This design was run with modified .lib files in place of the original ASAP7 PDK's. Gate delays, capacitances and power were changed (see the excerpt below), so these are not the results of the original ASAP7. The PDK's .lef, .gds and wire RC files are unchanged.

===== config.mk =====
export PLATFORM = asap7
export DESIGN_NAME = iter_shift_unit
export DESIGN_NICKNAME = d
export VERILOG_FILES = /design/src/rtl/shift_pkg.sv /design/src/rtl/shift_step.sv /design/src/rtl/iter_shift_unit.sv
export SDC_FILE = /design/constraint.sdc
export NUM_CORES = 1
export LEC_CHECK = 0
export BUFFER_PORTS_ARGS = -buffer_cell BUFx2_ASAP7_75t_R
export CAP_MARGIN = 5
export CELL_PAD_IN_SITES_DETAIL_PLACEMENT = 2
export CELL_PAD_IN_SITES_GLOBAL_PLACEMENT = 2
export CORE_MARGIN = 1.2
export CORE_UTILIZATION = 25
export CORNER = TC
export CTS_BUF_LIST = BUFx16f_ASAP7_75t_R
export DETAILED_ROUTE_END_ITERATION = 8
export GPL_ROUTABILITY_DRIVEN = 1
export PLACE_DENSITY_LB_ADDON = 0.25
export SLEW_MARGIN = 20
export SYNTH_ARGS = -nofsm -noshare
export SYNTH_HDL_FRONTEND = slang
export SYNTH_SLANG_ARGS = --single-unit
export TC_NLDM_LIB_FILES = /design/modified/asap7sc7p5t_AO_RVT_TT_nldm_211120.lib /design/modified/asap7sc7p5t_INVBUF_RVT_TT_nldm_220122.lib /design/modified/asap7sc7p5t_OA_RVT_TT_nldm_211120.lib /design/modified/asap7sc7p5t_SIMPLE_RVT_TT_nldm_211120.lib /design/modified/asap7sc7p5t_SEQ_RVT_TT_nldm_220123.lib

===== constraint.sdc =====
# times in ps, capacitances in fF
create_clock -name clk -period 670 [get_ports clk]
set_input_delay 167.5 -clock clk [delete_from_list [all_inputs] [get_ports clk]]
set_output_delay 167.5 -clock clk [all_outputs]
set_load 0.5 [all_outputs]

===== src/rtl/shift_pkg.sv =====
// Shared opcodes, FSM state encoding and opcode legality check for the
// iterative shift/rotate unit.
package shift_pkg;

  localparam logic [3:0] OP_SLL = 4'b1101;
  localparam logic [3:0] OP_SRL = 4'b1110;
  localparam logic [3:0] OP_SRA = 4'b1111;
  localparam logic [3:0] OP_ROL = 4'b1011;
  localparam logic [3:0] OP_ROR = 4'b1100;

  typedef enum logic [1:0] {
    IDLE  = 2'd0,
    SHIFT = 2'd1,
    DONE  = 2'd2
  } state_t;

  function automatic logic is_legal_op(input logic [3:0] op);
    return (op == OP_SLL) || (op == OP_SRL) || (op == OP_SRA) ||
           (op == OP_ROL) || (op == OP_ROR);
  endfunction

endpackage


===== src/rtl/shift_step.sv =====
// Combinational single-step shifter: moves data by amt_i (0..STEP) positions
// according to op_i. Unknown opcodes pass data through unchanged.
module shift_step
  import shift_pkg::*;
#(
  parameter int WIDTH = 32,
  parameter int STEP  = 4,
  parameter int AW    = $clog2(STEP + 1)
) (
  input  logic [WIDTH-1:0] data_i,
  input  logic [AW-1:0]    amt_i,
  input  logic [3:0]       op_i,
  output logic [WIDTH-1:0] data_o
);

  // A shift by WIDTH yields zero, so amt_i == 0 leaves rotates intact.
  logic [WIDTH-1:0] rol_w;
  logic [WIDTH-1:0] ror_w;

  always_comb begin
    rol_w  = (data_i << amt_i) | (data_i >> (WIDTH - int'(amt_i)));
    ror_w  = (data_i >> amt_i) | (data_i << (WIDTH - int'(amt_i)));
    data_o = data_i;
    case (op_i)
      OP_SLL:  data_o = data_i << amt_i;
      OP_SRL:  data_o = data_i >> amt_i;
      OP_SRA:  data_o = $signed(data_i) >>> amt_i;
      OP_ROL:  data_o = rol_w;
      OP_ROR:  data_o = ror_w;
      default: data_o = data_i;
    endcase
  end

endmodule


===== src/rtl/iter_shift_unit.sv =====
// Multi-cycle shift/rotate unit: applies up to STEP positions per cycle,
// valid/ready on both sides, flush aborts any in-flight operation.
module iter_shift_unit
  import shift_pkg::*;
#(
  parameter int WIDTH = 32,
  parameter int STEP  = 4,
  parameter int SHW   = $clog2(WIDTH)
) (
  input  logic             clk,
  input  logic             rst_n,
  input  logic             flush,
  input  logic             in_valid,
  output logic             in_ready,
  input  logic [WIDTH-1:0] src1,
  input  logic [SHW-1:0]   shamt,
  input  logic [3:0]       aluOp,
  output logic             out_valid,
  input  logic             out_ready,
  output logic [WIDTH-1:0] shift_out,
  output logic             busy,
  output logic [1:0]       dbg_state_o
);

  // Handshake: a transfer happens on an edge where valid && ready are both
  // high; valid never depends on ready, and ready never depends on valid.

  localparam int AW = $clog2(STEP + 1);
  localparam logic [SHW:0] STEP_EXT = (SHW + 1)'(STEP);

  state_t           state_q, state_d;
  logic [WIDTH-1:0] data_q, data_d;
  logic [SHW-1:0]   rem_q, rem_d;
  logic [3:0]       op_q, op_d;
  logic [WIDTH-1:0] res_q, res_d;

  logic [SHW:0]     k_ext;
  logic [SHW:0]     rem_next;
  logic [WIDTH-1:0] step_out;

  always_comb begin
    k_ext    = ({1'b0, rem_q} > STEP_EXT) ? STEP_EXT : {1'b0, rem_q};
    rem_next = {1'b0, rem_q} - k_ext;
  end

  shift_step #(
    .WIDTH (WIDTH),
    .STEP  (STEP)
  ) u_step (
    .data_i (data_q),
    .amt_i  (k_ext[AW-1:0]),
    .op_i   (op_q),
    .data_o (step_out)
  );

  always_comb begin
    state_d = state_q;
    data_d  = data_q;
    rem_d   = rem_q;
    op_d    = op_q;
    res_d   = res_q;
    // flush wins over acceptance, stepping and the output handshake.
    if (flush) begin
      state_d = IDLE;
    end else begin
      case (state_q)
        IDLE: begin
          if (in_valid) begin
            data_d = src1;
            rem_d  = shamt;
            op_d   = aluOp;
            if (!is_legal_op(aluOp)) begin
              state_d = DONE;
              res_d   = '0;
            end else if (shamt == '0) begin
              state_d = DONE;
              res_d   = src1;
            end else begin
              state_d = SHIFT;
            end
          end
        end
        SHIFT: begin
          data_d = step_out;
          rem_d  = rem_next[SHW-1:0];
          if (rem_next == '0) begin
            state_d = DONE;
            res_d   = step_out;
          end
        end
        DONE: begin
          if (out_ready) state_d = IDLE;
        end
        default: state_d = IDLE;
      endcase
    end
  end

  always_ff @(posedge clk or negedge rst_n) begin
    if (!rst_n) begin
      state_q <= IDLE;
      data_q  <= '0;
      rem_q   <= '0;
      op_q    <= '0;
      res_q   <= '0;
    end else begin
      state_q <= state_d;
      data_q  <= data_d;
      rem_q   <= rem_d;
      op_q    <= op_d;
      res_q   <= res_d;
    end
  end

  assign in_ready    = (state_q == IDLE);
  assign out_valid   = (state_q == DONE);
  assign busy        = (state_q != IDLE);
  assign shift_out   = res_q;
  assign dbg_state_o = state_q;

endmodule


===== asap7_excerpts/config.mk =====
# From asap7/config.mk (excerpt)
# A value set with ?= is a default, which the design's own settings replace.
export DONT_USE_CELLS          = *x1p*_ASAP7* *xp*_ASAP7*
export DONT_USE_CELLS          += SDF* ICG*
export IO_PLACER_H             ?= M4
export IO_PLACER_V             ?= M5
export PLACE_DENSITY ?= 0.60
export MIN_ROUTING_LAYER       ?= M2
export MIN_CLK_ROUTING_LAYER   ?= M4
export MAX_ROUTING_LAYER       ?= M7

===== asap7_excerpts/tech.lef =====
# From asap7/lef/asap7_tech_1x_201209.lef (excerpt)
LAYER M2
  TYPE ROUTING ;
  DIRECTION HORIZONTAL ;
  WIDTH 0.018 ;
  PITCH 0.045 0.036 ;
END M2
LAYER M3
  TYPE ROUTING ;
  DIRECTION VERTICAL ;
  PITCH 0.036 ;
  WIDTH 0.018 ;
END M3
LAYER M4
  TYPE ROUTING ;
  DIRECTION HORIZONTAL ;
  PITCH 0.048 ;
  WIDTH 0.024 ;
END M4
LAYER M5
  TYPE ROUTING ;
  DIRECTION VERTICAL ;
  PITCH 0.048 ;
  WIDTH 0.024 ;
END M5
LAYER M6
  TYPE ROUTING ;
  DIRECTION HORIZONTAL ;
  PITCH 0.064 ;
  WIDTH 0.032 ;
END M6
LAYER M7
  TYPE ROUTING ;
  DIRECTION VERTICAL ;
  PITCH 0.064 ;
  WIDTH 0.032 ;
  TYPE ROUTING ;
  DIRECTION VERTICAL ;
END M7
# From asap7/lef/asap7sc7p5t_28_R_1x_220121a.lef (excerpt)
SITE asap7sc7p5t
  CLASS CORE ;
  SIZE 0.054 BY 0.270 ;
END asap7sc7p5t

===== asap7_excerpts/setRC.tcl =====
# From asap7/setRC.tcl (excerpt)
# kohm/um and fF/um, for estimates until the routed wires are extracted.
set_layer_rc -layer M2 -resistance 4.62311E-02 -capacitance 1.84542E-01
set_layer_rc -layer M3 -resistance 3.63251E-02 -capacitance 1.53955E-01
set_layer_rc -layer M4 -resistance 2.03083E-02 -capacitance 1.89434E-01
set_layer_rc -layer M5 -resistance 1.93005E-02 -capacitance 1.71593E-01
set_layer_rc -layer M6 -resistance 1.18619E-02 -capacitance 1.76146E-01
set_layer_rc -layer M7 -resistance 1.25311E-02 -capacitance 1.47030E-01
set_wire_rc -signal -resistance 3.23151E-02 -capacitance 1.73323E-01
set_wire_rc -clock -resistance 5.13971E-02 -capacitance 1.44549E-01

===== asap7_excerpts/modified/cells.lib =====
/* Modified .lib (not the original ASAP7 values) */
/* Excerpt of the modified library that the flow read. Cells: for some kinds of gate, the type with
   the most total area after synthesis of run 1. Some cells of the worst setup path after layout of
   run 1 are included. Delay tables are given for some arcs of that path, cut to the rows and
   columns near its slews and loads. Where several tables fit an arc's edges, the slowest sets its
   delay; tables that set no delay on this path are left out. The other tables are samples, cut to
   their first index points. All files have the units and conditions of the first. Everything else
   is left out. */
/* /design/modified/asap7sc7p5t_AO_RVT_TT_nldm_211120.lib (modified) */
library (asap7sc7p5t_AO_RVT_TT_nldm_211120) {
  delay_model : table_lookup;
  capacitive_load_unit (1,ff);
  leakage_power_unit : "1pW";
  time_unit : "1ps";
  voltage_unit : "1V";
  nom_voltage : 0.7;
  lu_table_template (delay_template_7x7_x1) {
    variable_1 : input_net_transition;
    variable_2 : total_output_net_capacitance;
  }
  power_lut_template (power_template_7x7_x1) {
    variable_1 : input_transition_time;
    variable_2 : total_output_net_capacitance;
  }
  cell (AOI22x1_ASAP7_75t_R) {
    area : 0.1458;
    leakage_power () {
      value : 336.813;
    }
    pin (Y) {
      direction : output;
      function : "(!A1 * !B1) + (!A1 * !B2) + (!A2 * !B1) + (!A2 * !B2)";
      max_capacitance : 46.08;
      timing () {
        related_pin : "B1";
        timing_sense : negative_unate;
        timing_type : combinational;
        when : "(!A1 * A2 * B2)";
        cell_rise (delay_template_7x7_x1) {
          index_1 ("5, 10, 20");
          index_2 ("0.72, 1.44");
          values ( \
            "10.6564, 13.062", \
            "11.8705, 14.2859", \
            "14.1205, 16.5949" \
          );
        }
      }
      internal_power () {
        related_pin : "B2";
        when : "(!A1 * !A2 * B1)";
        rise_power (power_template_7x7_x1) {
          index_1 ("5, 10");
          index_2 ("0.72, 1.44");
          values ( \
            "0.391852, 0.395549", \
            "0.384312, 0.388887" \
          );
        }
      }
    }
    pin (A1) {
      direction : input;
      capacitance : 0.89985;
    }
    pin (A2) {
      direction : input;
      capacitance : 1.01259;
    }
    pin (B1) {
      direction : input;
      capacitance : 0.821062;
    }
    pin (B2) {
      direction : input;
      capacitance : 0.941934;
    }
  }
}
/* /design/modified/asap7sc7p5t_INVBUF_RVT_TT_nldm_220122.lib (modified) */
library (asap7sc7p5t_INVBUF_RVT_TT_nldm_211120) {
  lu_table_template (delay_template_7x7_x1) {
    variable_1 : input_net_transition;
    variable_2 : total_output_net_capacitance;
  }
  cell (BUFx2_ASAP7_75t_R) {
    area : 0.0729;
    leakage_power () {
      value : 203.275;
    }
    pin (Y) {
      direction : output;
      function : "A";
      max_capacitance : 92.16;
    }
    pin (A) {
      direction : input;
      capacitance : 0.448794;
    }
  }
  cell (BUFx3_ASAP7_75t_R) {
    area : 0.08748;
    pin (Y) {
      direction : output;
      function : "A";
      max_capacitance : 92.16;
      timing () {
        related_pin : "A";
        timing_sense : positive_unate;
        timing_type : combinational;
        cell_rise (delay_template_7x7_x1) {
          index_1 ("80, 160");
          index_2 ("5.76, 11.52, 23.04");
          values ( \
            "43.1183, 51.7343, 68.4978", \
            "53.807, 62.4425, 79.1483" \
          );
        }
      }
    }
    pin (A) {
      direction : input;
      capacitance : 0.528856;
    }
  }
  cell (INVx1_ASAP7_75t_R) {
    area : 0.04374;
    leakage_power () {
      value : 122.27;
    }
    pin (Y) {
      direction : output;
      function : "!A";
      max_capacitance : 46.08;
      timing () {
        related_pin : "A";
        timing_sense : negative_unate;
        timing_type : combinational;
        cell_rise (delay_template_7x7_x1) {
          index_1 ("5, 10");
          index_2 ("0.72, 1.44, 2.88");
          values ( \
            "9.4628, 13.4825, 21.3384", \
            "11.9181, 15.9138, 23.7187" \
          );
        }
      }
    }
    pin (A) {
      direction : input;
      capacitance : 0.526939;
    }
  }
}
/* /design/modified/asap7sc7p5t_OA_RVT_TT_nldm_211120.lib (modified) */
library (asap7sc7p5t_OA_RVT_TT_nldm_211120) {
  lu_table_template (delay_template_7x7_x1) {
    variable_1 : input_net_transition;
    variable_2 : total_output_net_capacitance;
  }
  cell (OA21x2_ASAP7_75t_R) {
    area : 0.10206;
    leakage_power () {
      value : 408.991;
    }
    pin (Y) {
      direction : output;
      function : "(A1 * B) + (A2 * B)";
      max_capacitance : 92.16;
    }
    pin (A1) {
      direction : input;
      capacitance : 0.615699;
    }
    pin (A2) {
      direction : input;
      capacitance : 0.649229;
    }
    pin (B) {
      direction : input;
      capacitance : 0.635646;
    }
  }
  cell (OA22x2_ASAP7_75t_R) {
    area : 0.1458;
    pin (Y) {
      direction : output;
      function : "(A1 * B1) + (A1 * B2) + (A2 * B1) + (A2 * B2)";
      max_capacitance : 92.16;
      timing () {
        related_pin : "B1";
        timing_sense : positive_unate;
        timing_type : combinational;
        when : "(A1 * !A2 * !B2)";
        cell_fall (delay_template_7x7_x1) {
          index_1 ("10, 20");
          index_2 ("1.44, 2.88");
          values ( \
            "27.9441, 31.7016", \
            "30.5928, 34.3445" \
          );
        }
      }
    }
    pin (A1) {
      direction : input;
      capacitance : 0.607431;
    }
    pin (A2) {
      direction : input;
      capacitance : 0.650308;
    }
    pin (B1) {
      direction : input;
      capacitance : 0.555169;
    }
    pin (B2) {
      direction : input;
      capacitance : 0.615671;
    }
  }
}
/* /design/modified/asap7sc7p5t_SIMPLE_RVT_TT_nldm_211120.lib (modified) */
library (asap7sc7p5t_SIMPLE_RVT_TT_nldm_211120) {
  lu_table_template (delay_template_7x7_x1) {
    variable_1 : input_net_transition;
    variable_2 : total_output_net_capacitance;
  }
  power_lut_template (power_template_7x7_x1) {
    variable_1 : input_transition_time;
    variable_2 : total_output_net_capacitance;
  }
  cell (AND3x1_ASAP7_75t_R) {
    area : 0.08748;
    leakage_power () {
      value : 157.186;
    }
    pin (Y) {
      direction : output;
      function : "(A * B * C)";
      max_capacitance : 46.08;
      timing () {
        related_pin : "A";
        timing_sense : positive_unate;
        timing_type : combinational;
        cell_rise (delay_template_7x7_x1) {
          index_1 ("40, 80, 160");
          index_2 ("11.52, 23.04, 46.08");
          values ( \
            "75.9972, 121.454, 212.187", \
            "83.1851, 128.678, 219.423", \
            "92.6312, 138.593, 229.408" \
          );
        }
      }
    }
    pin (A) {
      direction : input;
      capacitance : 0.684116;
    }
    pin (B) {
      direction : input;
      capacitance : 0.641497;
    }
    pin (C) {
      direction : input;
      capacitance : 0.640656;
    }
  }
  cell (NAND2x1_ASAP7_75t_R) {
    area : 0.08748;
    leakage_power () {
      value : 124.993;
    }
    pin (Y) {
      direction : output;
      function : "(!A) + (!B)";
      max_capacitance : 46.08;
      timing () {
        related_pin : "A";
        timing_sense : negative_unate;
        timing_type : combinational;
        cell_fall (delay_template_7x7_x1) {
          index_1 ("40, 80, 160");
          index_2 ("11.52, 23.04, 46.08");
          values ( \
            "43.5073, 73.8157, 134.151", \
            "52.121, 82.566, 142.804", \
            "65.7437, 99.8136, 160.937" \
          );
        }
      }
    }
    pin (A) {
      direction : input;
      capacitance : 1.0694;
    }
    pin (B) {
      direction : input;
      capacitance : 1.06956;
    }
  }
  cell (NOR2x1_ASAP7_75t_R) {
    area : 0.08748;
    leakage_power () {
      value : 164.126;
    }
    pin (Y) {
      direction : output;
      function : "(!A * !B)";
      max_capacitance : 46.08;
      timing () {
        related_pin : "A";
        timing_sense : negative_unate;
        timing_type : combinational;
        cell_rise (delay_template_7x7_x1) {
          index_1 ("5, 10, 20");
          index_2 ("0.72, 1.44");
          values ( \
            "9.4011, 12.243", \
            "10.9242, 13.7885", \
            "13.3423, 16.5296" \
          );
        }
      }
    }
    pin (A) {
      direction : input;
      capacitance : 0.831129;
    }
    pin (B) {
      direction : input;
      capacitance : 0.844259;
    }
  }
  cell (OR3x1_ASAP7_75t_R) {
    area : 0.08748;
    leakage_power () {
      value : 127.435;
    }
    pin (Y) {
      direction : output;
      function : "(A) + (B) + (C)";
      max_capacitance : 46.08;
      timing () {
        related_pin : "A";
        timing_sense : positive_unate;
        timing_type : combinational;
        cell_fall (delay_template_7x7_x1) {
          index_1 ("80, 160");
          index_2 ("0.72, 1.44");
          values ( \
            "48.0589, 52.2273", \
            "61.1039, 65.5471" \
          );
        }
      }
      internal_power () {
        related_pin : "C";
        rise_power (power_template_7x7_x1) {
          index_1 ("5, 10");
          index_2 ("0.72, 1.44, 2.88");
          values ( \
            "0.062789, 0.065416, 0.0676825", \
            "0.0604739, 0.0630521, 0.06573" \
          );
        }
      }
    }
    pin (A) {
      direction : input;
      capacitance : 0.65066;
    }
    pin (B) {
      direction : input;
      capacitance : 0.608368;
    }
    pin (C) {
      direction : input;
      capacitance : 0.608683;
    }
  }
  cell (TIEHIx1_ASAP7_75t_R) {
    area : 0.04374;
    leakage_power () {
      value : 0.955748;
    }
    pin (H) {
      direction : output;
      function : "1";
    }
  }
  cell (XOR2x2_ASAP7_75t_R) {
    area : 0.16038;
    leakage_power () {
      value : 382.872;
    }
    pin (Y) {
      direction : output;
      function : "(A * !B) + (!A * B)";
      max_capacitance : 92.16;
      timing () {
        related_pin : "A";
        timing_sense : positive_unate;
        timing_type : combinational;
        when : "!B";
        cell_rise (delay_template_7x7_x1) {
          index_1 ("5, 10");
          index_2 ("1.44, 2.88, 5.76");
          values ( \
            "23.5173, 27.5057, 34.3412", \
            "24.7488, 28.7345, 35.5699" \
          );
        }
      }
    }
    pin (A) {
      direction : input;
      capacitance : 0.920837;
    }
    pin (B) {
      direction : input;
      capacitance : 0.972031;
    }
  }
}
/* /design/modified/asap7sc7p5t_SEQ_RVT_TT_nldm_220123.lib (modified) */
library (asap7sc7p5t_SEQ_RVT_TT_nldm_220123) {
  lu_table_template (delay_template_7x7) {
    variable_1 : input_net_transition;
    variable_2 : total_output_net_capacitance;
  }
  power_lut_template (passive_power_template_7x1) {
    variable_1 : input_transition_time;
  }
  cell (DFFASRHQNx1_ASAP7_75t_R) {
    area : 0.37908;
    leakage_power () {
      value : 366.465;
    }
    pin (QN) {
      direction : output;
      function : "IQN";
      max_capacitance : 46.08;
      timing () {
        related_pin : "CLK";
        timing_sense : non_unate;
        timing_type : rising_edge;
        cell_rise (delay_template_7x7) {
          index_1 ("5, 10, 20");
          index_2 ("5.76, 11.52");
          values ( \
            "65.6602, 85.8112", \
            "67.0959, 87.2471", \
            "69.8835, 90.0517" \
          );
        }
      }
    }
    pin (CLK) {
      direction : input;
      capacitance : 0.36569;
      internal_power () {
        when : "(!D * !RESETN * !SETN * !QN)";
        rise_power (passive_power_template_7x1) {
          index_1 ("5, 10, 20");
          values ( \
            "0.18958, 0.187517, 0.184052" \
          );
        }
      }
    }
    pin (D) {
      direction : input;
      capacitance : 0.443726;
    }
    pin (RESETN) {
      direction : input;
      capacitance : 0.584434;
    }
    pin (SETN) {
      direction : input;
      capacitance : 0.852766;
    }
    ff (IQN,IQNN) {
      clear : "!SETN";
      clocked_on : "CLK";
      next_state : "!D";
      preset : "!RESETN";
    }
  }
}

The following results are with the modified .lib, not the original.
---- Word-level counts from Yosys, hierarchy flattened ----
Cells that the tools add are included.
storage, ports and cells
  output and inout port bits .............. 37
  bits in writable memories ............... 0
  bits in latches ......................... 0
  memories kept ........................... 0
  bits in registers ....................... 75
  bits of input ports ..................... 46
  memory bits (read-only) ................. 0
operators by class
  multiplexer cells ....................... 18
  $lt $le $gt $ge ......................... 1
  shift-type cells ........................ 5
  bitwise logic cells ..................... 3
  equality and inequality tests ........... 18
  div/mod/pow operators ................... 0
  reduce and logical (&&, ||, !) cells .... 13
  add/subtract/negate cells ............... 2
  multiply operators ...................... 0
operators with widths
  kind                   number
  $mux W32               5
  $pmux W32 S5           1
  $pmux W32 S2           2
  $or A32 B32 Y32        2
  $eq A4 B4 Y1 const B   10
  $shl A32 B3 Y32        1
  $shl A32 B32 Y32       1
  $shr A32 B3 Y32        1
  $shr A32 B32 Y32       1
  $sshr A32 B3 Y32       1
  $mux W2                6
  $mux W5                2
  $pmux W5 S2            1
  $reduce_and A3 Y1      3
  $sub A6 B3 Y7 const A  1
  $logic_not A6 Y1       1
  $ne A3 B2 Y1 const B   2
  $ne A3 B3 Y1 const B   2
  $pmux W2 S3            1
  $sub A5 B5 Y6          1
  $gt A5 B3 Y1 const B   1
  $logic_not A5 Y1       1
  $reduce_and A5 Y1      1
  $logic_or A1 B1 Y1     4
  6 further kinds        8

---- Depth between registers and ports, before layout ----
Gate-level depths: netlist of run 1.
  depth after elaboration ................. 9
  depth in mapped cells ................... 11
  mapped depth without buffers ............ 7

---- Hierarchy ----
From an unflattened synthesis of run 1, not the netlist that was laid out.
second synthesis, totals
  cell total of the unflattened synthesis .. 987
  area, all modules ....................... 117.413 µm²
by module, submodules not included
  module           sequential area each (µm²)  area each (µm²)  cells an instance  times used
  iter_shift_unit  28.431                      59.078           429                1
  shift_step       0.000                       58.335           558                1

---- Least setup slack after synthesis of run 1 ----
No wires, ideal clock.
  kind .................................... input -> register
  start ................................... input flush
  end ..................................... register res_q[12] (netlist: shift_out[12])
  cell stages on the path ................. 10
  slack ................................... 249.8 ps
  setup time .............................. 19.9 ps
  path buffers ............................ 4
  data arrival time ....................... 400.3 ps
  path through ............................ INVx1 -> AND2x2 -> OA21x2 -> BUFx2 -> NAND2x1 -> OR2x2 -> BUFx3 -> BUFx4f -> BUFx4f -> AOI22x1
on the way
  word-level cells in the longest chain between the ends .. 2
RTL lines
  element                             RTL line                text
  start: declaration                  iter_shift_unit.sv:12   input logic flush,
  $not A1 Y1 (no source line)         --
  $reduce_and A5 Y1 (no source line)  --
  end signal: assignment              iter_shift_unit.sv:111  res_q <= res_d;
  end: declaration                    iter_shift_unit.sv:35   logic [WIDTH-1:0] res_q, res_d;
No other way between the ends.
A chain may end at the register's enable or synchronous reset.

---- Final worst setup path of run 1 ----
  start ................................... register rem_q[4]
  end ..................................... register data_q[27]
on the way
  word-level cells in the longest chain between the ends .. 7
  elaborated cells on any way between the ends .. 12
  classes of those cells .................. add/sub: 1; order compare: 1; shift: 5; mux: 3; bitwise: 2
RTL lines
  element                                               RTL line                            text
  start: declaration                                    iter_shift_unit.sv:33               logic [SHW-1:0] rem_q, rem_d;
  start signal: assignment                              iter_shift_unit.sv:109              rem_q <= rem_d;
  $gt A5 B3 Y1 *                                        iter_shift_unit.sv:42               k_ext = ({1'b0, rem_q} > STEP_EXT) ? STEP_EXT : {1'b0, rem_q};
  $mux W5 *                                             iter_shift_unit.sv:42
  $sub A6 B3 Y7                                         shift_step.sv:21, shift_step.sv:22
  $shl A32 B32 Y32 or $shr A32 B32 Y32 (tied branches)  shift_step.sv:22, shift_step.sv:21
  $or A32 B32 Y32 (on tied branches)                    shift_step.sv:22, shift_step.sv:21
  $pmux W32 S5 *                                        shift_step.sv:24                    case (op_i)
  $pmux W32 S2 *                                        iter_shift_unit.sv:66               case (state_q)
  end signal: assignment                                iter_shift_unit.sv:108              data_q <= data_d;
  end: declaration                                      iter_shift_unit.sv:32               logic [WIDTH-1:0] data_q, data_d;
Every way passes the cells marked *; elsewhere a longest branch is shown, timed or not.

---- Use of the excerpt's cells after synthesis of run 1 ----
cells by type
  cell type                      number  area of all instances (µm²)
  DFFASRHQNx1                    75      28.431
  OR3x1                          106     9.273
  AOI22x1                        52      7.582
  OA21x2                         63      6.430
  AND3x1                         63      5.511
  BUFx2                          71      5.176
  NOR2x1                         31      2.712
  INVx1                          51      2.231
  BUFx3                          13      1.137
  NAND2x1                        13      1.137
  OA22x2                         7       1.021
  XOR2x2                         1       0.160
  TIEHIx1                        1       0.044
  types not in the excerpt (28)  277     31.843
  all cells                      824     102.687

---- Cell delays on the worst setup path of the routed design of run 1 ----
Extracted parasitics: loads include the wires, and delays are computed at the effective capacitance, not at the whole load.
launch
  kind .................................... register -> register
  launch clock arrival .................... 52.5 ps
arc by arc
  cell type    pins       edge in and out  wire delay to the input (ps)  input transition (ps)  fanout  output load (fF)  arc delay (ps)  arrival at the output (ps)
  DFFASRHQNx1  CLK to QN  rise to rise     0.0                           11.6                   6       5.88              67.6            120.2
  AND3x1       A to Y     rise to rise     0.9                           54.8                   12      11.64             77.1            198.2
  BUFx3        A to Y     rise to rise     2.7                           113.2                  22      18.79             64.8            265.7
  NAND2x1      A to Y     rise to fall     1.5                           70.3                   24      22.20             75.5            342.7
  OR3x1        A to Y     fall to fall     5.0                           140.9                  1       0.69              57.8            405.6
  OA211x2      C to Y     fall to fall     0.1                           16.4                   1       0.59              39.2            444.9
  OA22x2       B1 to Y    fall to fall     0.0                           12.8                   2       2.14              30.4            475.4
  AOI22x1      B1 to Y    fall to rise     0.2                           16.5                   1       0.58              12.9            488.4
end of the path
  data arrival time ....................... 488.4 ps
  data required time ...................... 700.5 ps
  slack ................................... 212.1 ps

The following results are with the modified .lib, not the original.
==> impl_results.md, run 1 <==
- Critical-path top delay cell: AND3x1
- Routability congestion estimate from global placement: 0.539
- Storage cell area: between 20 and 30 µm²
- Final period util: between 60 and 70%
- Worst-Margin Slew: between 200 and 250 ps
- Global route total overflow: 0
- Final Slew Violations: 0
- N_diodes: 0
- DIE WIDTH: roughly 23 µm
- Post-CTS Resized: 0
- YS warnings: 1
- Initial core utilization: around a quarter
- HPWL after DPL: 2.31 mm
- Post-Synthesis Cells: 824
- Synth top cells by count: OR3x1, DFFASRHQNx1, BUFx2
- CTS max path bufs: 2
- Synth top area share: ~28%
- Post-synth design cell area: roughly 100 µm²
- Max Cap Viol: 0
- CTS tree: done
- CP startpoint kind: register
- First-pass GRT wire length: just under 5 mm
- Fmax: roughly 2200 MHz
- Area of placed instances: 110 µm²
- Io pins: between 80 and 90
- Port bufs: between 80 and 90
- Lkg Pwr: 141 nW
- Final Core Density: 28.2%
- Clk Latency, worst-skew pair: between 50 and 60 ps
- Main synth FF type: DFFASRHQNx1
- H-Tree Depth: 3
- Row count: 74
- Pre-antenna DRT Iters: 5
- Final antenna-violating net count: 0
- Die height: 22.7 µm
- Vias in the first global route: about 8000
- Core ar.: slightly above 400 µm²
- Cells after DPL: around 1000
- Status: complete, no violations
- CP Capture Point: data_q[27]$_DFFE_PN0P_
- Arrival time at the worst endpoint: roughly 500 ps
- Worst-path clk slew: approximately 12 ps
- Post-synthesis cell type count: a little over 40
- Area Growth Syn to Fin: 10.7%
- CP peak stage delay: roughly 77 ps
- Sink Count: 75
- Ys async rst share: 100%
- Largest area contributor in the netlist: DFFASRHQNx1
- Critical path endpoint category: register
- Drt via density: 8.39
- Hold_buf cts: 0
- Critical Path RT: ~700 ps
- Hold Path Class: register to register
- Post-CTS Setup Inserts: 0
- Root Driver: BUFx16f
- Final non-filler cell total: between 1000 and 1500
- Fin crit period: between 400 and 500 ps
- Sequential fraction of the synthesis area: 27.7%
- R2r setup slk: roughly 210 ps
- FF-to-FF End: data_q[27]$_DFFE_PN0P_
- Num CTS Buffers: 9
- Total GRT Usage: under 10%
- Seq cells post-synth: 75
- Final nets: between 900 and 1000
- RSZ-0062 raised after global routing: no
- Most frequent cell after synthesis: OR3x1
- FF-to-FF Start: rem_q[4]$_DFFE_PN0P_
- Cell Chain, Critical Path: AND3x1 -> BUFx3 -> NAND2x1 -> OR3x1 -> OA211x2 -> OA22x2 -> AOI22x1
- P per Cell Area: between 4000 and 5000 nW/µm²
- Fraction of layout cells with a size suffix above 1: 31.6%
- Largest net degree at the start of global routing: 91
- Crit-path max FO: 24
- Peak supply drop: approximately 1100 µV
- DRT Wirelength: ~3.3 mm
- CP Class: register to register
- Via Count: roughly 9000
- Syn Area/Cell: between 0.1 and 0.15 µm²
- Design Area, Final: 114 µm²
- Avg WL per Cell: roughly 3.1 µm
- Worst R2R Path Depth: 7
- TNS Setup: 0 ps
- Worst Skew: roughly 4.8 ps
- Layout fillers: about 2200
- Worst setup path startpoint: rem_q[4]$_DFFE_PN0P_
- DRT iter0 DRCs: ~240
- Final hold vios: 0
- Number of remaining DRC errors: 0
- Largest cells by area after synthesis: DFFASRHQNx1, OR3x1, AOI22x1, OA21x2, AO21x1
- Multi-input logic area: around 63 µm²
- Slew headroom: a little under a third
- Final setup viols: 0
- Die area: between 500 and 600 µm²
[worst min path at each step]
stage / start / to / slack [ps] / cells after the start
floorplan: shift_out[0]$_DFFE_PN0P_ / shift_out[0]$_DFFE_PN0P_ / 44 / 1
global placement: shift_out[9]$_DFFE_PN0P_ / shift_out[9]$_DFFE_PN0P_ / 45 / 1
detailed placement: shift_out[9]$_DFFE_PN0P_ / shift_out[9]$_DFFE_PN0P_ / 45 / 1
CTS: shift_out[9]$_DFFE_PN0P_ / shift_out[9]$_DFFE_PN0P_ / 45 / 1
global route: shift_out[9]$_DFFE_PN0P_ / shift_out[9]$_DFFE_PN0P_ / 46 / 1
finish: shift_out[9]$_DFFE_PN0P_ / shift_out[9]$_DFFE_PN0P_ / 45 / 1
[through the flow]
stage / hold slack, ps / setup slack, ps / power, mW
after global placement: 45.0 / 188 / 0.431
after global routing: 46.1 / 198 / 0.573
after floorplan: 43.6 / 250 / 0.378
after detailed placement: 45.1 / 181 / 0.432
final: 44.7 / 212 / 0.546
after CTS: 45.0 / 217 / 0.549
[cells by family after synthesis]
| kind of cell | share of synthesized area [%] |
|---|---|
| buffers and inverters | 10.7 |
| DFF | 27.7 |
| and+or+nand+nor | 24.2 |
| xor gates and xnor gates | 0.156 |
| AOI/OAI and AO/OA | 37.2 |
| other | 0.0426 |
[routing by layer]
layer / wire, µm / track usage, %
M2: 1470 / 19.0
M5: 100 / 1.97
M7: 0 / 0
M3: 1560 / 14.9
M4: 200 / 1.92
M6: 3 / 0
[cells in the final DEF, fill, tap and decap left out, types with 2 or more instances in the layout]
cell         netlist  final
AND2x2            16     16
AND3x1            63     63
AND3x2             4      4
AND4x1             7      7
AO21x1            66     66
AO221x1           32     32
AO22x1             3      3
AO31x2             2      2
AO32x1             2      2
AOI21x1           31     31
AOI22x1           52     52
BUFx16f            0     12
BUFx2             71     82
BUFx3             13     10
BUFx6f             8      7
DFFASRHQNx1       75     75
INVx1             51     53
INVx2              1      3
INVx4              1      2
NAND2x1           13     13
NAND3x1            2      2
NOR2x1            31     31
OA211x2           33     33
OA21x2            63     63
OA222x2           16     16
OA22x2             7      7
OA33x2             2      2
OAI21x1            5      5
OR2x2             26     26
OR3x1            106    106
OR4x1              6      6
TIEHIx1            1     75
[power breakdown]
group | switching (mW) | total [mW] | internal [mW]
combinational | 0.157 | 0.269 | 0.112
sequential | 0.0464 | 0.162 | 0.115
clock | 0.0497 | 0.115 | 0.0655
[area by class of cell]
type / count / share of cell area, %
Multi-Input combinational cell: 596 / 55.6
Sequential cell: 75 / 25.0
Timing Repair Buffer: 102 / 7.77
Tap cell: 148 / 3.80
Tie cell: 75 / 2.89
Clock buffer: 9 / 2.54
Inverter: 53 / 2.10
Clock inverter: 5 / 0.244
[sequential cells by signal, summed over array words and instances, names as in the netlist]
register     cells
data_q          32
dbg_state_o      2
op_q             4
rem_q            5
shift_out       32
[worst max-delay path, delay by kind of cell (launching register included)]
kind / cells / cell delay (ps)
simple gates: 3 / 210
compound gates: 3 / 82
flops: 1 / 68
buf+inv: 1 / 65
Note: power is estimated with default switching activity, not from simulation.
==> run 2: changes to the inputs <==
==> constraint.sdc (replaced) <==
# times in ps, capacitances in fF
create_clock -name clk -period 390 [get_ports clk]
set_input_delay 97.5 -clock clk [delete_from_list [all_inputs] [get_ports clk]]
set_output_delay 97.5 -clock clk [all_outputs]
set_load 0.5 [all_outputs]
The following results are with the modified .lib, not the original.
==> run 2 against run 1 <==
Combinational power up 79%. Sequential share of layout area decreased by 0.59 points. Critical path type unchanged. Sequential power increased by 69%. Largest power group unchanged. Register-to-register slack lost 180 ps.
==> impl_results.md, run 2 (synthesis gave the netlist of run 1 again) <==
- Status: complete, no violations (unchanged)
- Switching share of power: 45.5% (was 46.4%)
- Fmax: 2780 MHz (was 2180 MHz)
- Layout fillers: 2208 (unchanged)
- CTS max path bufs: 2 (unchanged)
- FF-to-FF Start: rem_q[3]$_DFFE_PN0P_ (was rem_q[4]$_DFFE_PN0P_)
- Post-CTS Setup Inserts: 0 (unchanged)
- Largest net degree at the start of global routing: 81 (was 91)
- Port bufs: 82 (unchanged)
- Vias in the first global route: 8320 (was 8214)
- Number of remaining DRC errors: 0 (unchanged)
- Hold Path Class: register to register (unchanged)
- Final nets: 982 (was 958)
- R2r setup slk: 30 ps (was 212 ps)
- DR WL M3: 1.65 mm (was 1.56 mm)
- Commonest cells after routing, fill and taps aside: OR3x1, BUFx2, DFFASRHQNx1, TIEHIx1, AO21x1 (unchanged)
- Critical path endpoint category: register (unchanged)
- Storage cell area: 28.4 µm² (unchanged)
- CP Class: register to register (unchanged)
- Avg WL per Cell: 3.15 µm (was 3.14 µm)
- Critical Path RT: 426 ps (was 701 ps)
- Worst R2R Path Depth: 9 (was 7)
- Lkg Pwr: 148 nW (was 141 nW)
- Clk Latency, worst-skew pair: 53 ps (about the same)
- Area Growth Syn to Fin: 13.4% (was 10.7%)
- Global route total overflow: 0 (unchanged)
- P_int: 0.536 mW (was 0.293 mW)
- Area of placed instances: 112 µm² (was 110 µm²)
- Row count: 74 (unchanged)
- Final Slew Violations: 0 (unchanged)
- Fraction of layout cells with a size suffix above 1: 33.6% (was 31.6%)
- Routability congestion estimate from global placement: 0.540 (was 0.539)
- Core ar.: 404 µm² (unchanged)
- Sink Count: 75 (unchanged)
- Initial core utilization: 25.4% (unchanged)
- Arrival time at the worst endpoint: 395 ps (was 488 ps)
- Worst setup path startpoint: rem_q[3]$_DFFE_PN0P_ (was rem_q[4]$_DFFE_PN0P_)
- First-pass GRT wire length: 5.06 mm (was 4.92 mm)
- H-Tree Depth: 3 (unchanged)
- Die area: 514 µm² (unchanged)
- Final antenna-violating net count: 0 (unchanged)
- Pre-antenna DRT Iters: 4 (was 5)
- RSZ-0062 raised after global routing: no (unchanged)
- Total GRT Usage: 8.00% (was 7.75%)
- N_diodes: 0 (unchanged)
- TNS Setup: 0 ps (unchanged)
- Clock share of power: 23.4% (was 21.1%)
- Via Count: 8937 (was 8921)
- Hold_buf cts: 0 (unchanged)
- DRT Wirelength: 3.43 mm (was 3.34 mm)
- Switching power total: 0.448 mW (was 0.253 mW)
- HPWL after DPL: 2.43 mm (was 2.31 mm)
- M2 wire length: 1.53 mm (was 1.47 mm)
- Crit-path max FO: 32 (was 24)
- Io pins: 83 (unchanged)
- Die height: 22.7 µm (unchanged)
- M4 routed WL: 167 µm (was 200 µm)
- Final hold vios: 0 (unchanged)
- Fin crit period: 360 ps (was 458 ps)
- Drt via density: 8.21 (was 8.39)
- Slew headroom: 47.6% (was 31.2%)
- Final period util: 92.2% (was 68.3%)
- FF-to-FF End: data_q[30]$_DFFE_PN0P_ (was data_q[27]$_DFFE_PN0P_)
- Comb pwr share: 48.8% (was 49.3%)
- Root Driver: BUFx16f (unchanged)
- Multi-input logic area: 63.2 µm² (unchanged)
- P per Cell Area: 8460 nW/µm² (was 4800 nW/µm²)
- Final setup viols: 0 (unchanged)
- Fraction of power consumed by sequential logic: 27.8% (was 29.6%)
- CP startpoint kind: register (unchanged)
- CTS tree: done (unchanged)
- Num CTS Buffers: 9 (unchanged)
- DRT iter0 DRCs: 230 (was 237)
- Max Cap Viol: 0 (unchanged)
- CP Capture Point: data_q[30]$_DFFE_PN0P_ (was data_q[27]$_DFFE_PN0P_)
- Worst Skew: 4.50 ps (was 4.77 ps)
- Design Area, Final: 116 µm² (was 114 µm²)
- Post-CTS Resized: 0 (unchanged)
- DIE WIDTH: 22.7 µm (unchanged)
- Worst-path clk slew: 13 ps (was 12 ps)
- Worst-Margin Slew: 168 ps (was 220 ps)
- Most common cell after layout, fill and taps aside: OR3x1 (unchanged)
- Peak supply drop: 2270 µV (was 1140 µV)
-- run 2: cell types whose count changed in the layout (fill, tap and decap cells not counted), sizes merged --
cell	previous run	this run
BUF	111	137
-- run 2: critical path: stages, from the launching register on --
cell and delay (ps):
DFFASRHQNx1 48, BUFx3 29, NAND3x1 15, BUFx6f 33
OA21x2 40, OR2x2 33, OR4x1 43, OA211x2 41
NAND3x1 21, OA21x2 25
-- run 2: how the worst min path moves through the flow --
stage	start	slack [ps]	to	depth (start not counted)
floorplan	shift_out[0]$_DFFE_PN0P_	44	shift_out[0]$_DFFE_PN0P_	1
global placement	shift_out[9]$_DFFE_PN0P_	45	shift_out[9]$_DFFE_PN0P_	1
detailed placement	shift_out[28]$_DFFE_PN0P_	45	shift_out[28]$_DFFE_PN0P_	1
CTS	shift_out[28]$_DFFE_PN0P_	45	shift_out[28]$_DFFE_PN0P_	1
global route	shift_out[29]$_DFFE_PN0P_	47	shift_out[29]$_DFFE_PN0P_	1
finish	shift_out[25]$_DFFE_PN0P_	45	shift_out[25]$_DFFE_PN0P_	1
-- run 2: layout make-up --
type	count	area share [%]
clock buffers	11	3.03
well taps	148	3.71
repair buffers	126	9.34
multi-input cells	596	54.3
clock inverters	5	0.288
inverters	53	2.05
tie cells	75	2.82
flip-flops and latches	75	24.4
-- run 2: metal layers --
metal | GRT usage [%] | up-vias | part of all wire (%)
M2 | 19.7 | 5295 | 45
M7 | 0 | - | 0
M4 | 1.78 | 69 | 4.9
M1 | - | 3219 | -
M5 | 1.55 | 0 | 2.2
M3 | 15.8 | 354 | 48
M6 | 0 | 0 | 0
-- run 2: power groups by stage --
stage	clock (mW)	combinational (mW)	sequential, mW
5_1_grt	0.243	0.509	0.278
3_5_place_dp	0	0.480	0.275
2_1_floorplan	0	0.409	0.240
3_3_place_gp	0	0.479	0.276
6_report	0.230	0.481	0.273
4_1_cts	0.235	0.481	0.273
-- run 2: through the flow --
step	instances	power (mW)	hold slack (ps)	utilization (%)	worst slack [ps]
finish	1089	0.984	44.8	28.8	30.4
global route	1089	1.03	46.7	28.8	22.0
CTS	1088	0.989	45.3	28.8	32.7
detailed placement	1072	0.755	45.4	27.8	35.4
global placement	1072	0.754	45.1	27.8	35.8
floorplan	898	0.649	43.6	-	39.8
==> run 3: changes to the inputs <==
--- a/config.mk
+++ b/config.mk
@@ -5,6 +5,7 @@
 export SDC_FILE = /design/constraint.sdc
 export NUM_CORES = 1
 export LEC_CHECK = 0
+export ABC_AREA = 1
 export BUFFER_PORTS_ARGS = -buffer_cell BUFx2_ASAP7_75t_R
 export CAP_MARGIN = 5
 export CELL_PAD_IN_SITES_DETAIL_PLACEMENT = 2
The following results are with the modified .lib, not the original.
==> run 3 against run 2 <==
Critical endpoint is now shift_out[31]$_DFFE_PN0P_. Combinational power is 130% higher. Clock skew is 0.69 ps lower. Total power is 72% higher. Critical path type unchanged. Flip-flop and latch count stayed put.
==> impl_results.md, run 3 <==
- Largest area contributor in the netlist: DFFASRHQNx1 (unchanged)
- Drt via density: 7.18 (was 8.21)
- Total GRT Usage: 7.44% (was 8.00%)
- Largest net degree at the start of global routing: 60 (was 81)
- Slew headroom: 49.4% (was 47.6%)
- Final antenna-violating net count: 0 (unchanged)
- Fmax: 2910 MHz (was 2780 MHz)
- Worst-Margin Slew: 162 ps (was 168 ps)
- Hold slack final: 48.8 ps (was 44.8 ps)
- Pre-antenna DRT Iters: 3 (was 4)
- Max Cap Viol: 0 (unchanged)
- Area Growth Syn to Fin: 12.3% (was 13.4%)
- Cell Chain, Critical Path: INVx2 -> NOR2x2 -> BUFx6f -> AO21x1 -> NAND2x1 -> OA21x2 -> OAI21x1 -> AOI21x1 -> INVx1 -> AOI21x1 (was BUFx3 -> NAND3x1 -> BUFx6f -> OA21x2 -> OR2x2 -> OR4x1 -> OA211x2 -> NAND3x1 -> OA21x2)
- Num CTS Buffers: 9 (unchanged)
- First-pass GRT wire length: 5.34 mm (was 5.06 mm)
- Peak supply drop: 3030 µV (was 2270 µV)
- P per Cell Area: 13000 nW/µm² (was 8460 nW/µm²)
- Crit path top cell by count: AOI21x1
- CTS max path bufs: 2 (unchanged)
- Final Core Density: 28.5% (was 28.8%)
- Main synth FF type: DFFASRHQNx1 (unchanged)
- Xor/xnor share of the synthesized area: 0% (was 0.156%)
- CP Class: register to register (unchanged)
- Port bufs: 82 (unchanged)
- CTS tree: done (unchanged)
- Routability congestion estimate from global placement: 0.563 (was 0.540)
- Total power: 1.70 mW (was 0.984 mW)
- Avg WL per Cell: 2.74 µm (was 3.15 µm)
- Row count: 79 (was 74)
- Final setup viols: 0 (unchanged)
- Via Count: 9120 (was 8937)
- Main combinational cell family by area after synthesis: compound AO/OA/AOI/OAI gates (unchanged)
- DRT iter0 DRCs: 116 (was 230)
- Critical-path top delay cell: DFFASRHQNx1 (unchanged)
- H-Tree Depth: 3 (unchanged)
- Clk Latency, worst-skew pair: 53 ps (about the same)
- Critical Path RT: 427 ps (was 426 ps)
- Commonest cells after routing, fill and taps aside: AOI21x1, INVx1, NAND2x1, AO21x1, AND2x2 (was OR3x1, BUFx2, DFFASRHQNx1, TIEHIx1, AO21x1)
- Cells after DPL: 1255 (was 1072)
- Most common cell after layout, fill and taps aside: AOI21x1 (was OR3x1)
- N_diodes: 0 (unchanged)
- Largest cells by area after synthesis: DFFASRHQNx1, AOI21x1, AO21x1, NAND2x1, AND2x2 (was DFFASRHQNx1, OR3x1, AOI22x1, OA21x2, AO21x1)
- TNS Setup: 0 ps (unchanged)
- Post-synth design cell area: 116 µm² (was 103 µm²)
- Lkg Pwr: 160 nW (was 148 nW)
- CP peak stage delay: 64 ps (was 48 ps)
- Most frequent cell after synthesis: AOI21x1 (was OR3x1)
- Synth top cells by count: AOI21x1, AO21x1, NAND2x1 (was OR3x1, DFFASRHQNx1, BUFx2)
- Hold Path Class: register to register (unchanged)
- Worst-path clk slew: 12 ps (was 13 ps)
- Post-CTS Resized: 0 (unchanged)
- Die area: 574 µm² (was 514 µm²)
- Io pins: 83 (unchanged)
- Initial core utilization: 25.3% (was 25.4%)
- RSZ-0062 raised after global routing: no (unchanged)
- Post-Synthesis Cells: 990 (was 824)
- Design Area, Final: 131 µm² (was 116 µm²)
- Root Driver: BUFx16f (unchanged)
- Critical path endpoint category: register (unchanged)
- Crit-path max FO: 18 (was 32)
- Post-synthesis simple-gate area fraction: 26.4% (was 24.2%)
- Final non-filler cell total: 1271 (was 1089)
- Adder-cell share of the synthesized area: 0% (unchanged)
- Fin worst setup slack: 46.3 ps (was 30.4 ps)
- Core ar.: 458 µm² (was 404 µm²)
- Final nets: 1154 (was 982)
- YS warnings: 1 (unchanged)
- DRT Wirelength: 3.49 mm (was 3.43 mm)
- Arrival time at the worst endpoint: 380 ps (was 395 ps)
- DIE WIDTH: 24.0 µm (was 22.7 µm)
- Fraction of layout cells with a size suffix above 1: 24.2% (was 33.6%)
- Status: complete, no violations (unchanged)
- Sequential fraction of the synthesis area: 24.5% (was 27.7%)
- Hold_buf cts: 0 (unchanged)
- Ys async rst share: 100% (unchanged)
- Number of remaining DRC errors: 0 (unchanged)
- Synth top area share: 24.5% (was 27.7%)
- Sink Count: 75 (unchanged)
- CP startpoint kind: register (unchanged)
- Post-CTS Setup Inserts: 0 (unchanged)
- Syn Area/Cell: 0.117 µm² (was 0.125 µm²)
- Final Slew Violations: 0 (unchanged)
- Layout fillers: 2569 (was 2208)
- Final period util: 88.1% (was 92.2%)
- HPWL after DPL: 2.56 mm (was 2.43 mm)
- Global route total overflow: 0 (unchanged)
- Post-synthesis cell type count: 36 (was 41)
- Fin crit period: 344 ps (was 360 ps)
- Final hold vios: 0 (unchanged)
- Die height: 24.0 µm (was 22.7 µm)
- Seq cells post-synth: 75 (unchanged)
- Worst Skew: 3.81 ps (was 4.50 ps)
- Vias in the first global route: 8871 (was 8320)
- Area of placed instances: 127 µm² (was 112 µm²)
- Compound-gate portion of the synthesized area: 39.5% (was 37.2%)
- DP Worst Slack: 47.9 ps (was 35.4 ps)
==> run 3: cell count changes after synthesis, moves of 33 or more <==
cell	previous run	this run
AO21x1	66	101
OAI21x1	5	51
NAND2x1	13	100
AND2x2	16	89
OA21x2	63	24
NOR2x1	31	75
AOI22x1	52	19
OR3x1	106	4
INVx1	51	98
AOI21x1	31	179
==> run 3: path summary, 6_finish.rpt <==
kind                                           from                         to  slack [ps]  cells after the start
setup / recovery               rem_q[2]$_DFFE_PN0P_  shift_out[31]$_DFFE_PN0P_          46                     10
hold / removal             shift_out[3]$_DFFE_PN0P_   shift_out[3]$_DFFE_PN0P_          49                      1
setup reg to reg               rem_q[2]$_DFFE_PN0P_  shift_out[31]$_DFFE_PN0P_          46                     10
hold reg to reg            shift_out[3]$_DFFE_PN0P_   shift_out[3]$_DFFE_PN0P_          49                      1
max in group asynchronous                     rst_n  shift_out[10]$_DFFE_PN0P_         243                      2
min in group asynchronous                     rst_n  shift_out[26]$_DFFE_PN0P_          56                      1
==> run 3: per-layer routing <==
| layer | vias to the layer above | GRT usage [%] | wire length [µm] |
|---|---|---|---|
| M5 | 0 | 1.93 | 85 |
| M1 | 3463 | - | - |
| M2 | 5322 | 17.9 | 1570 |
| M7 | - | 0 | 0 |
| M6 | 0 | 0 | 0 |
| M4 | 58 | 1.70 | 153 |
| M3 | 277 | 14.7 | 1680 |
==> run 3: report_power, final <==
group	internal [mW]	leakage, nW	switching [mW]
registers	0.264	17.4	0.103
logic	0.381	134	0.730
clock network	0.125	8.23	0.0930
total	0.770	160	0.927
==> run 3: cell type report <==
| cell class | instances | area, µm² | area share [%] |
|---|---|---|---|
| multi-input cells | 732 | 76.6 | 58.7 |
| flip-flops and latches | 75 | 28.4 | 21.8 |
| repair buffers | 110 | 9.30 | 7.13 |
| inverters | 105 | 4.77 | 3.65 |
| well taps | 158 | 4.61 | 3.53 |
| tie cells | 75 | 3.28 | 2.51 |
| clock buffers | 10 | 3.21 | 2.46 |
| clock inverters | 6 | 0.321 | 0.246 |
==> run 3: kinds of logic after synthesis <==
| kind of cell | Yosys count |
|---|---|
| AO/OA/AOI/OAI | 401 |
| buffers and inverters | 182 |
| flip-flops | 75 |
| other | 1 |
| AND/OR/NAND/NOR | 331 |
==> run 3: critical path: cells and delay by family, from the launching register on <==
family	cells	cell delay, ps
and+or+nand+nor	2	69
DFF	1	64
AOI/OAI and AO/OA	5	92
buffers and inverters	3	96
